--- config.mk ---
export PLATFORM = asap7
export DESIGN_NAME = spi_flash_seq
export DESIGN_NICKNAME = d
export VERILOG_FILES = /design/src/rtl/spi_flash_seq_pkg.sv /design/src/rtl/spi_flash_seq.sv
export SDC_FILE = /design/constraint.sdc
export NUM_CORES = 1
export LEC_CHECK = 0
export BUFFER_PORTS_ARGS = -buffer_cell BUFx2_ASAP7_75t_R
export CAP_MARGIN = 20
export CELL_PAD_IN_SITES_DETAIL_PLACEMENT = 1
export CELL_PAD_IN_SITES_GLOBAL_PLACEMENT = 1
export CORE_AREA = 2.5 2.5 14 14.2
export CORNER = TC
export DETAILED_ROUTE_END_ITERATION = 10
export DIE_AREA = 0 0 16.5 16.7
export PLACE_DENSITY_LB_ADDON = 0.3
export SETUP_SLACK_MARGIN = 10.0
export SLEW_MARGIN = 20
export SYNTH_ARGS = -nofsm -noshare
export SYNTH_HDL_FRONTEND = slang
export SYNTH_SLANG_ARGS = --single-unit
export TNS_END_PERCENT = 5
--- constraint.sdc ---
# times in ps, capacitances in fF
create_clock -name clk -period 320 [get_ports clk]
set_input_delay 32 -clock clk [delete_from_list [all_inputs] [get_ports clk]]
set_output_delay 32 -clock clk [all_outputs]
set_load 3 [all_outputs]
--- src/rtl/spi_flash_seq_pkg.sv ---
// spi_flash_seq shared definitions
// SPI master register fields, FSM states, request bundle
package spi_flash_seq_pkg;

  localparam int CTRL_CS     = 3;
  localparam int CTRL_DIV_HI = 2;
  localparam int CTRL_DIV_LO = 0;
  localparam int STAT_BUSY   = 7;

  localparam logic [7:0] CMD_READ_DEF = 8'h03;

  typedef enum logic [3:0] {
    S_IDLE,
    S_SEL,
    S_CMD,
    S_WCMD,
    S_A2,
    S_WA2,
    S_A1,
    S_WA1,
    S_A0,
    S_WA0,
    S_XFER,
    S_WAITD,
    S_RDD,
    S_OUT,
    S_DESEL
  } state_t;

  typedef struct packed {
    logic       wr;
    logic       rd;
    logic       cs_ctrl;
    logic       cs_stat;
    logic       cs_data;
    logic [7:0] d;
  } spi_req_t;

  function automatic spi_req_t wr_ctrl(
    input logic       cs,
    input logic [2:0] div
  );
    spi_req_t r;
    r = '0;
    r.wr = 1'b1;
    r.cs_ctrl = 1'b1;
    r.d[CTRL_CS] = cs;
    r.d[CTRL_DIV_HI:CTRL_DIV_LO] = div;
    return r;
  endfunction

  function automatic spi_req_t wr_data(
    input logic [7:0] d
  );
    spi_req_t r;
    r = '0;
    r.wr = 1'b1;
    r.cs_data = 1'b1;
    r.d = d;
    return r;
  endfunction

  function automatic spi_req_t rd_stat();
    spi_req_t r;
    r = '0;
    r.rd = 1'b1;
    r.cs_stat = 1'b1;
    return r;
  endfunction

  function automatic spi_req_t rd_data();
    spi_req_t r;
    r = '0;
    r.rd = 1'b1;
    r.cs_data = 1'b1;
    return r;
  endfunction

endpackage

--- src/rtl/spi_flash_seq.sv ---
// spi_flash_seq: autonomous SPI-flash READ sequencer
// Shares the SPI master register port with the CPU path
module spi_flash_seq
  import spi_flash_seq_pkg::*;
#(
  parameter logic [7:0] CMD_READ = CMD_READ_DEF,
  parameter logic [2:0] CLKDIV   = 3'd0,
  parameter int         LEN_W    = 16
) (
  input  logic             clk,
  input  logic             resetn,
  input  logic             start_i,
  input  logic [23:0]      addr_i,
  input  logic [LEN_W-1:0] len_i,
  input  logic             abort_i,
  output logic             busy_o,
  output logic             done_o,
  output logic [7:0]       byte_o,
  output logic             byte_valid_o,
  input  logic             byte_ready_i,
  input  logic [7:0]       cpu_d_i,
  input  logic             cpu_wr_i,
  input  logic             cpu_rd_i,
  input  logic             cpu_cs_ctrl_i,
  input  logic             cpu_cs_stat_i,
  input  logic             cpu_cs_data_i,
  output logic [7:0]       cpu_d_o,
  output logic             cpu_blocked_o,
  output logic [7:0]       spi_d_o,
  input  logic [7:0]       spi_d_i,
  output logic             spi_wr_o,
  output logic             spi_rd_o,
  output logic             spi_cs_ctrl_o,
  output logic             spi_cs_stat_o,
  output logic             spi_cs_data_o
);

  state_t           state;
  spi_req_t         req;
  logic [23:0]      addr;
  logic [LEN_W-1:0] cnt;
  logic             abt;
  logic             stop;
  logic             sbusy;

  assign stop  = abort_i | abt;
  assign sbusy = spi_d_i[STAT_BUSY];

  // Sequencer FSM; req holds the strobe for the state being entered
  always_ff @(posedge clk) begin
    if (!resetn) begin
      state        <= S_IDLE;
      req          <= '0;
      addr         <= '0;
      cnt          <= '0;
      abt          <= 1'b0;
      busy_o       <= 1'b0;
      done_o       <= 1'b0;
      byte_o       <= 8'h00;
      byte_valid_o <= 1'b0;
    end else begin
      req    <= '0;
      done_o <= 1'b0;
      if (state != S_IDLE && abort_i) begin
        abt          <= 1'b1;
        byte_valid_o <= 1'b0;
      end
      unique case (state)
        S_IDLE: begin
          abt <= 1'b0;
          if (start_i) begin
            if (len_i != '0) begin
              addr   <= addr_i;
              cnt    <= len_i;
              busy_o <= 1'b1;
              req    <= wr_ctrl(1'b1, CLKDIV);
              state  <= S_SEL;
            end else begin
              done_o <= 1'b1;
            end
          end
        end
        S_SEL: begin
          if (abort_i) begin
            req   <= wr_ctrl(1'b0, CLKDIV);
            state <= S_DESEL;
          end else begin
            req   <= wr_data(CMD_READ);
            state <= S_CMD;
          end
        end
        S_CMD, S_A2, S_A1, S_A0, S_XFER: begin
          if (abort_i) begin
            req   <= wr_ctrl(1'b0, CLKDIV);
            state <= S_DESEL;
          end else begin
            req <= rd_stat();
            unique case (state)
              S_CMD:   state <= S_WCMD;
              S_A2:    state <= S_WA2;
              S_A1:    state <= S_WA1;
              S_A0:    state <= S_WA0;
              default: state <= S_WAITD;
            endcase
          end
        end
        S_WCMD, S_WA2, S_WA1, S_WA0, S_WAITD: begin
          if (sbusy) begin
            req <= rd_stat();
          end else if (stop) begin
            req   <= wr_ctrl(1'b0, CLKDIV);
            state <= S_DESEL;
          end else begin
            unique case (state)
              S_WCMD: begin
                req   <= wr_data(addr[23:16]);
                state <= S_A2;
              end
              S_WA2: begin
                req   <= wr_data(addr[15:8]);
                state <= S_A1;
              end
              S_WA1: begin
                req   <= wr_data(addr[7:0]);
                state <= S_A0;
              end
              S_WA0: begin
                req   <= wr_data(8'h00);
                state <= S_XFER;
              end
              default: begin
                req   <= rd_data();
                state <= S_RDD;
              end
            endcase
          end
        end
        S_RDD: begin
          if (abort_i) begin
            req   <= wr_ctrl(1'b0, CLKDIV);
            state <= S_DESEL;
          end else begin
            byte_o       <= spi_d_i;
            byte_valid_o <= 1'b1;
            state        <= S_OUT;
          end
        end
        S_OUT: begin
          if (abort_i) begin
            req   <= wr_ctrl(1'b0, CLKDIV);
            state <= S_DESEL;
          end else if (byte_ready_i) begin
            byte_valid_o <= 1'b0;
            cnt          <= cnt - LEN_W'(1);
            if (cnt == LEN_W'(1)) begin
              req   <= wr_ctrl(1'b0, CLKDIV);
              state <= S_DESEL;
            end else begin
              req   <= wr_data(8'h00);
              state <= S_XFER;
            end
          end
        end
        S_DESEL: begin
          busy_o <= 1'b0;
          done_o <= 1'b1;
          state  <= S_IDLE;
        end
        default: begin
          state <= S_IDLE;
        end
      endcase
    end
  end

  // Port mux: CPU passes through only while the sequencer is idle
  always_comb begin
    spi_wr_o      = req.wr;
    spi_rd_o      = req.rd;
    spi_cs_ctrl_o = req.cs_ctrl;
    spi_cs_stat_o = req.cs_stat;
    spi_cs_data_o = req.cs_data;
    spi_d_o       = req.d;
    cpu_d_o       = 8'h00;
    cpu_blocked_o = 1'b0;
    if (state == S_IDLE) begin
      spi_wr_o      = cpu_wr_i;
      spi_rd_o      = cpu_rd_i;
      spi_cs_ctrl_o = cpu_cs_ctrl_i;
      spi_cs_stat_o = cpu_cs_stat_i;
      spi_cs_data_o = cpu_cs_data_i;
      spi_d_o       = cpu_d_i;
      cpu_d_o       = spi_d_i;
    end else begin
      cpu_blocked_o = cpu_wr_i | cpu_rd_i;
    end
  end

endmodule

Word level (Yosys, flattened, before mapping):

Cells that the tools add are included.

* bitwise logic cells: 4
* equality and inequality tests: 21
* reductions and logical operators: 14
* multiplexer cells: 49
* add/subtract/negate cells: 1

Operators by type and width (number)
* 13-bit two-way mux: 8
* 13-bit case mux with 6 select lines: 1
* 16-bit two-way mux: 4
* 13-bit case mux with 4 select lines: 1
* 4-bit two-way mux: 8
* 16-bit case mux with 2 select lines: 1
* 4-bit case mux with 4 select lines: 2
* 4-bit equality test, second input constant: 7
* 4-bit case mux with 6 select lines: 1
* 11-bit two-way mux: 2
* 16-bit by 1-bit equality test with 1-bit output, second input constant: 1
* 4-bit by 3-bit equality test with 1-bit output, second input constant: 4
* 8-bit two-way mux: 2
* 16-bit nonzero test: 1
* 16-bit by 1-bit subtractor with 16-bit output, second input constant: 1
* 1-bit two-way mux: 14
* 2-bit != test, second input constant: 5
* 5-bit OR reduction: 2
* 4-bit by 2-bit equality test with 1-bit output, second input constant: 2
* 1-bit case mux with 2 select lines: 3
* 3-bit AND reduction: 2
* 5-bit AND reduction: 1
* 4-bit by 1-bit equality test with 1-bit output, second input constant: 1
* 4-bit zero test: 1
* 11 further kinds: 14

* logic and storage cells: 103
* flip-flop bits (word level): 69
* input bits: 66

Longest topological paths before layout:

Gate-level depths: netlist of run 1.

* depth after elaboration: 6
* gate-level depth with buffers: 8
* depth with buffers taken out: 5

Least setup slack after synthesis of run 1:

No wires, ideal clock.

* kind: reg-to-reg
* start: reg state[1]
* end: reg state[2]
* slack: 47.2 ps
* cell stages (with the launch flop): 7
* period minus slack after synthesis: 272.8 ps
* setup time: 20.5 ps
* arrival time: 252.3 ps
* path through: DFFHQNx1 -> INVx1 -> OR4x1 -> BUFx2 -> OA221x2 -> OA211x2 -> AOI221x1

* word-level cells in the longest chain between the ends: 5
* elaborated cells between the ends (all ways): 27

RTL lines
* start: declaration: RTL line spi_flash_seq.sv:38 `state_t state;`
* start signal: assignment: RTL line spi_flash_seq.sv:52 `state <= S_IDLE;`
* start signal: assignment: RTL line spi_flash_seq.sv:77 `state <= S_SEL;`
* start signal: assignment: RTL line spi_flash_seq.sv:86 `state <= S_DESEL;`
* 4-bit equality test, or another cell as far along: RTL line spi_flash_seq.sv:68, spi_flash_seq.sv:114
* 4-bit case mux with 4 select lines: RTL line spi_flash_seq.sv:114 `unique case (state)`
* 4-bit two-way mux: RTL line spi_flash_seq.sv:110 `end else if (stop) begin`
* 4-bit two-way mux: RTL line spi_flash_seq.sv:108 `if (sbusy) begin`
* 4-bit case mux with 6 select lines: RTL line spi_flash_seq.sv:68 `unique case (state)`

Parallel ways exist; a longest one is shown, timed or not. The select of a mux whose other input is x is not followed.
A chain may end at the register's enable or synchronous reset.

Worst setup path in the final report of run 1:

* start: reg state[1]
* end: out cpu_blocked_o

* word-level cells in the longest chain between the ends: 2

RTL lines
* 4-bit zero test: RTL line spi_flash_seq.sv:186 `if (state == S_IDLE) begin`
* 1-bit two-way mux: RTL line spi_flash_seq.sv:186
* end: declaration: RTL line spi_flash_seq.sv:28 `output logic cpu_blocked_o,`

No other way between the ends.

==> flow_metrics.py, run 1 <==
metrics = {
    "run_status": {
        "status": "complete, no violations",
    },
    "setup_path": {
        "critical-path-slowest-cell": "DFFHQNx1",
        "cp_cell_sequence": "BUFx3, INVx2, OR4x2, OA21x2, BUFx2",
        "crit_path_max_incr_delay_ps": 67,
        "end_kind": "output port",
        "critPathRequiredTime_ps": 288,
        "worstSetupPathType": "reg -> out",
        "crit_path_start_kind": "register",
        "worstPathMaxFanout": 8,
        "arrival_ps": 278,
    },
    "floorplan": {
        "num_rows": 42,
        "coreArea_um2": 130,
        "io_pins": 99,
        "die_y_um": 16.7,
        "die_w_um": 16.5,
        "start_util": 0.426,
        "die-area_um2": 276,
    },
    "routing": {
        "drc_errors": 0,
        "viasPerCell": 7.14,
        "vias": 4663,
        "m2_length_um": 604,
        "drt_wl_total_um": 1510,
        "drtPass1Iterations": 4,
        "dr_wl_m4_um": 162,
        "drtAntennaViolNets": 0,
        "wire_per_inst_um": 2.32,
        "drt-initial-drc-count": 128,
        "wl_m3_um": 666,
    },
    "timing": {
        "grt_setup_unrepaired": "yes",
        "fin_crit_ps": 310,
        "fmax_ghz": 3.22,
        "finalSetupTns_ps": 0,
        "fin_crit_sh": 0.970,
        "setup_viol": 0,
        "hold_viol": 0,
        "fin_worst_skew_ps": 4.17,
        "slew_headroom": 0.573,
        "drv_slew": 0,
        "worst_pin_slew_ps": 137,
    },
    "logic_synthesis": {
        "async_flop_share": 0,
        "ys.flop_type": "DFFHQNx1",
        "yosysWarnings": 1,
        "ys_ff_latch": 69,
        "synth_area_um2": 55.3,
        "synth_top_cells_by_area": "DFFHQNx1, OA211x2, AO21x1",
        "yosysSeqAreaShare": 0.364,
        "synth_area_leader_cell": "DFFHQNx1",
        "yosysUniqueCellTypes": 36,
        "synthDominantCellAreaShare": 0.364,
        "synthCells": 435,
        "synth_nets": 501,
        "synth.top_cells.by_count": "DFFHQNx1, AO21x1, OA211x2, NAND2x1, INVx1",
        "synthMostInstantiatedCell": "DFFHQNx1",
        "syn_avg_cell_area_um2": 0.127,
    },
    "power": {
        "pwr-share-comb": 0.525,
        "ir_drop_uv": 5600,
        "seq_power_share": 0.315,
        "p_int_uw": 850,
        "p_switching_uw": 514,
        "leakage_nw": 62.1,
        "switching_share": 0.377,
        "power.density_nw_per_um2": 19600,
        "finalPower_mw": 1.36,
        "p_clk_frac": 0.161,
    },
    "finish": {
        "syn_to_final_growth_pct": 25.5,
        "ff_latch_area_um2": 20.1,
        "finalNonFillerCells": 653,
        "fin_util": 0.535,
        "fill_cells": 928,
        "multiInputGateArea_um2": 31.0,
        "drive_above_1_share": 0.478,
        "num-nets-final": 631,
        "n_antenna_cell": 0,
    },
    "placed_design": {
        "portBuffers": 98,
        "gp_congestion": 0.564,
        "dp.cells": 602,
        "dpl.hpwl_um": 1130,
    },
    "global_route": {
        "grt_pass1_wl_um": 2280,
        "grt.overflow.total": 0,
        "grt_max_degree": 52,
        "grt_pass1_vias": 4397,
        "grt_usage": 0.0637,
    },
    "job": {
        "maxCapViolCount": 0,
    },
    "worst_hold_path": {
        "hold_class": "in -> reg",
    },
    "clock_network": {
        "clkTransAtPathRegs_ps": 22,
        "cts_buffers": 9,
        "cts_tree": "done",
        "clock_sinks": 69,
        "clk_latency_ps": 63,
        "htreeDepth": 3,
        "clk_path_buf_depth": 2,
        "root_buffer": "BUFx4",
    },
}
## power groups by stage
stage / Sequential, mW / Clock, mW / Combinational [mW]
4_1_cts: 0.428 / 0.222 / 0.690
6_report: 0.429 / 0.219 / 0.716
5_1_grt: 0.433 / 0.230 / 0.748
3_3_place_gp: 0.445 / 0 / 0.640
3_5_place_dp: 0.446 / 0 / 0.646
2_1_floorplan: 0.431 / 0 / 0.541
## what timing repair did
item,in CTS,in global routing
cloned,1,1
pin swaps,1,1
gates resized for setup,7,7
setup buffers,6,4
endpoints found under the hold margin,24,0
endpoints found under the setup margin,22,25
hold buffers,24,0
## placed cells by master (no fill, tap or decap), drive strengths merged
master	count
AO31	1
OA21	12
AOI211	1
OA221	1
AOI221	6
OR3	11
OA211	42
AO22	2
NOR2	28
OAI22	1
AND2	25
OR5	1
OAI21	6
AND5	5
AOI22	1
NAND2	36
AO21	43
AND4	8
AO221	1
DFFHQN	69
AOI21	7
AND3	15
AO32	13
OR2	6
OR4	15
INV	35
NAND3	1
BUF	168
XNOR2	1
OA222	8
## per-stage QoR
stage	area, um^2	worst slack (ps)	hold WS (ps)
after CTS	68.8	7.38	4.27
after floorplan	55.3	47.2	44.0
after global routing	69.4	0.819	3.61
final	69.4	9.71	5.83
after detailed placement	64.0	15.2	68.0
after global placement	64.0	20.9	67.7
## cell families after synthesis
family | count (synthesis) | synth area share
AO/OA/AOI/OAI | 145 | 0.306
XOR/XNOR | 1 | 0.00290
buffers and inverters | 69 | 0.0770
AND/OR/NAND/NOR | 151 | 0.251
flip-flops | 69 | 0.364
## critical path, delay by kind of cell (launching register included)
family,cells,cell delay [ps]
AOI/OAI and AO/OA,1,25
buffers and inverters,3,65
DFF,1,67
and+or+nand+nor,1,57
## metal layers
| metal | track usage | up-vias | part of all wire |
|---|---|---|---|
| M3 | 0.115 | 269 | 0.44 |
| M6 | 0 | 0 | 0 |
| M7 | 0 | - | 0 |
| M2 | 0.144 | 2494 | 0.40 |
| M1 | - | 1848 | - |
| M5 | 0.0264 | 0 | 0.052 |
| M4 | 0.0269 | 52 | 0.11 |
## registers in the layout (all words and copies together) (netlist names)
name,cells
done_o,1
req,13
busy_o,1
byte_valid_o,1
cnt,16
abt,1
addr,24
byte_o,8
state,4
## final timing paths
| check | startpoint | endpoint | slack [ps] | depth (start not counted) |
|---|---|---|---|---|
| setup / recovery | state[1] | cpu_blocked_o | 10 | 5 |
| hold / removal | spi_d_i[7] | req[12] | 6 | 3 |
| setup reg to reg | state[1] | cnt[14] | 10 | 7 |
| hold reg to reg | cnt[14] | cnt[14] | 70 | 2 |
## area by class of cell
| class | count | share of cell area |
|---|---|---|
| Sequential cell | 69 | 0.290 |
| Clock buffer | 14 | 0.0302 |
| Tap cell | 84 | 0.0353 |
| Clock inverter | 1 | 0.00105 |
| Multi-Input combinational cell | 297 | 0.446 |
| Inverter | 34 | 0.0216 |
| Timing Repair Buffer | 154 | 0.176 |
Power figures use the tool's default switching activity.
==> run 2, diff against run 1 <==
--- a/config.mk
+++ b/config.mk
@@ -5,6 +5,7 @@
 export SDC_FILE = /design/constraint.sdc
 export NUM_CORES = 1
 export LEC_CHECK = 0
+export ABC_CLOCK_PERIOD_IN_PS = 320
 export BUFFER_PORTS_ARGS = -buffer_cell BUFx2_ASAP7_75t_R
 export CAP_MARGIN = 20
 export CELL_PAD_IN_SITES_DETAIL_PLACEMENT = 1
@@ -14,6 +15,7 @@
 export DETAILED_ROUTE_END_ITERATION = 10
 export DIE_AREA = 0 0 16.5 16.7
 export PLACE_DENSITY_LB_ADDON = 0.3
+export REMOVE_ABC_BUFFERS = 1
 export SETUP_SLACK_MARGIN = 10.0
 export SLEW_MARGIN = 20
 export SYNTH_ARGS = -nofsm -noshare
==> constraint.sdc (replaced) <==
# times in ps, capacitances in fF
create_clock -name clk -period 320 [get_ports clk]
set_input_delay 32 -clock clk [delete_from_list [all_inputs] [get_ports clk]]
set_output_delay 32 -clock clk [all_outputs]
set_load 1 [all_outputs]
==> run 2 against run 1 <==
Effect of this change: clock power fell by 14%; die area unchanged; flip-flop and latch count stayed put; setup slack improved by 6.8 ps; via count barely moved; critical path depth rose by 1; combinational power decreased by 7.3%; clock skew grew 0.26 ps; sequential share of layout area rose by 0.35 points; core utilization is 0.56 points lower; non-clock buffer count decreased by 2; sequential power hardly changed; largest cell class unchanged; largest power group unchanged.
==> flow_metrics.py, run 2 (same netlist as run 1, synthesis figures left out) <==
metrics = {
    "setup_path": {
        "crit_path_start_kind": "register",
        "critPathRequiredTime_ps": 288,
        "worstSetupPathType": "reg -> out",
        "end_kind": "output port",
        "worstPathMaxFanout": 11,
        "arrival_ps": 272,
        "crit_path_max_incr_delay_ps": 64,
        "critical-path-slowest-cell": "DFFHQNx2",
        "cp_cell_sequence": "BUFx4f, INVx2, OR4x1, BUFx3, OA21x2, BUFx2",
        "critPathTopFamily": "buffers and inverters",
        "cp_num_buf_inv": 4,
    },
    "global_route": {
        "grt.overflow.total": 0,
        "grt_pass1_vias": 4364,
        "grt_max_degree": 52,
        "grt_pass1_wl_um": 2250,
        "grt_usage": 0.0638,
    },
    "timing": {
        "slew_headroom": 0.590,
        "fin_crit_sh": 0.949,
        "setup_viol": 0,
        "drv_slew": 0,
        "fmax_ghz": 3.29,
        "fin_worst_skew_ps": 4.43,
        "hold_viol": 0,
        "finalSetupTns_ps": 0,
        "worst_pin_slew_ps": 131,
        "grt_setup_unrepaired": "yes",
        "fin_crit_ps": 304,
    },
    "clock_network": {
        "htreeDepth": 3,
        "clkTransAtPathRegs_ps": 21,
        "clk_path_buf_depth": 2,
        "root_buffer": "BUFx4",
        "clock_sinks": 69,
        "clk_latency_ps": 62,
        "cts_buffers": 9,
        "cts_tree": "done",
    },
    "finish": {
        "fin_util": 0.529,
        "drive_above_1_share": 0.476,
        "fill_cells": 926,
        "num-nets-final": 629,
        "largest_reg_flops": 24,
        "final_common_cell": "BUFx2",
        "reg_top3": "addr (24), cnt (16), req (13)",
        "top_register": "addr",
        "syn_to_final_growth_pct": 24.2,
        "final_cell_mix": "BUFx2, DFFHQNx1, AO21x1, OA211x2, NAND2x1",
        "n_antenna_cell": 0,
    },
    "routing": {
        "vias": 4661,
        "wire_per_inst_um": 2.31,
        "viasPerCell": 7.18,
        "drt-initial-drc-count": 144,
        "drtPass1Iterations": 4,
        "drtAntennaViolNets": 0,
        "drc_errors": 0,
        "drt_wl_total_um": 1500,
    },
    "placed_design": {
        "gp_congestion": 0.581,
        "dpl.hpwl_um": 1120,
        "portBuffers": 98,
    },
    "power": {
        "ir_drop_uv": 5030,
        "finalPower_mw": 1.28,
        "leakage_nw": 61.0,
        "power.density_nw_per_um2": 18700,
    },
    "worst_hold_path": {
        "hold_class": "in -> reg",
    },
    "run_status": {
        "status": "complete, no violations",
    },
    "floorplan": {
        "die_w_um": 16.5,
        "die-area_um2": 276,
        "die_y_um": 16.7,
        "coreArea_um2": 130,
        "io_pins": 99,
        "start_util": 0.426,
        "num_rows": 42,
    },
    "job": {
        "maxCapViolCount": 0,
    },
}
run 2: area by class of cell:
cell class	count	area, um^2	area share
clock buffers	13	1.75	0.0255
flip-flops and latches	69	20.2	0.294
well taps	84	2.45	0.0357
multi-input cells	297	30.9	0.450
inverters	34	1.52	0.0221
repair buffers	152	11.9	0.173
run 2: routing by layer:
layer	wire (um)	vias to the layer above	GRT usage	part of all wire
M4	158	77	0.0278	0.11
M3	695	238	0.123	0.46
M2	563	2504	0.134	0.38
M7	0	-	0	0
M6	0	0	0	0
M1	-	1842	-	-
M5	84	0	0.0258	0.056
run 2: worst register-to-register path, stage by stage, from the launching register on:
cell and delay [ps]:
DFFHQNx1 67, AND4x2 50, BUFx3 23, AND2x4 21, AO21x2 52, BUFx6f 38, NAND3x1 10, OA211x2 35
run 2: path summary, 6_finish.rpt:
| path | slack [ps] | cells after the start | startpoint | endpoint |
|---|---|---|---|---|
| setup reg to reg | 18 | 7 | state[3] | cnt[15] |
| setup / recovery | 16 | 6 | state[2] | cpu_blocked_o |
| hold / removal | 3 | 2 | addr_i[8] | addr[8] |
| hold reg to reg | 64 | 1 | cnt[7] | cnt[7] |
run 2: power by group:
group | internal, mW | switching, mW | total, mW
sequential | 0.378 | 0.0526 | 0.430
combinational | 0.331 | 0.333 | 0.664
clock | 0.103 | 0.0851 | 0.189
total | 0.812 | 0.471 | 1.28
run 2: repair_timing:
action / CTS / global route
endpoints found under the setup margin: 25 / 14
resized for setup: 11 / 3
setup buffers: 6 / 1
hold buffers: 21 / 2
endpoints found under the hold margin: 21 / 2
pin swaps: 1 / 1
gates cloned: 0 / 1
run 2: metrics by stage:
step	setup slack, ps	hold slack (ps)	instances	instance area (um^2)
after global placement	14.3	65.9	605	64.3
after global routing	7.25	0.532	649	68.7
after floorplan	-194	33.9	400	52.5
after CTS	9.98	0.0208	645	68.3
after detailed placement	10.3	65.2	605	64.3
final	16.5	3.23	649	68.7
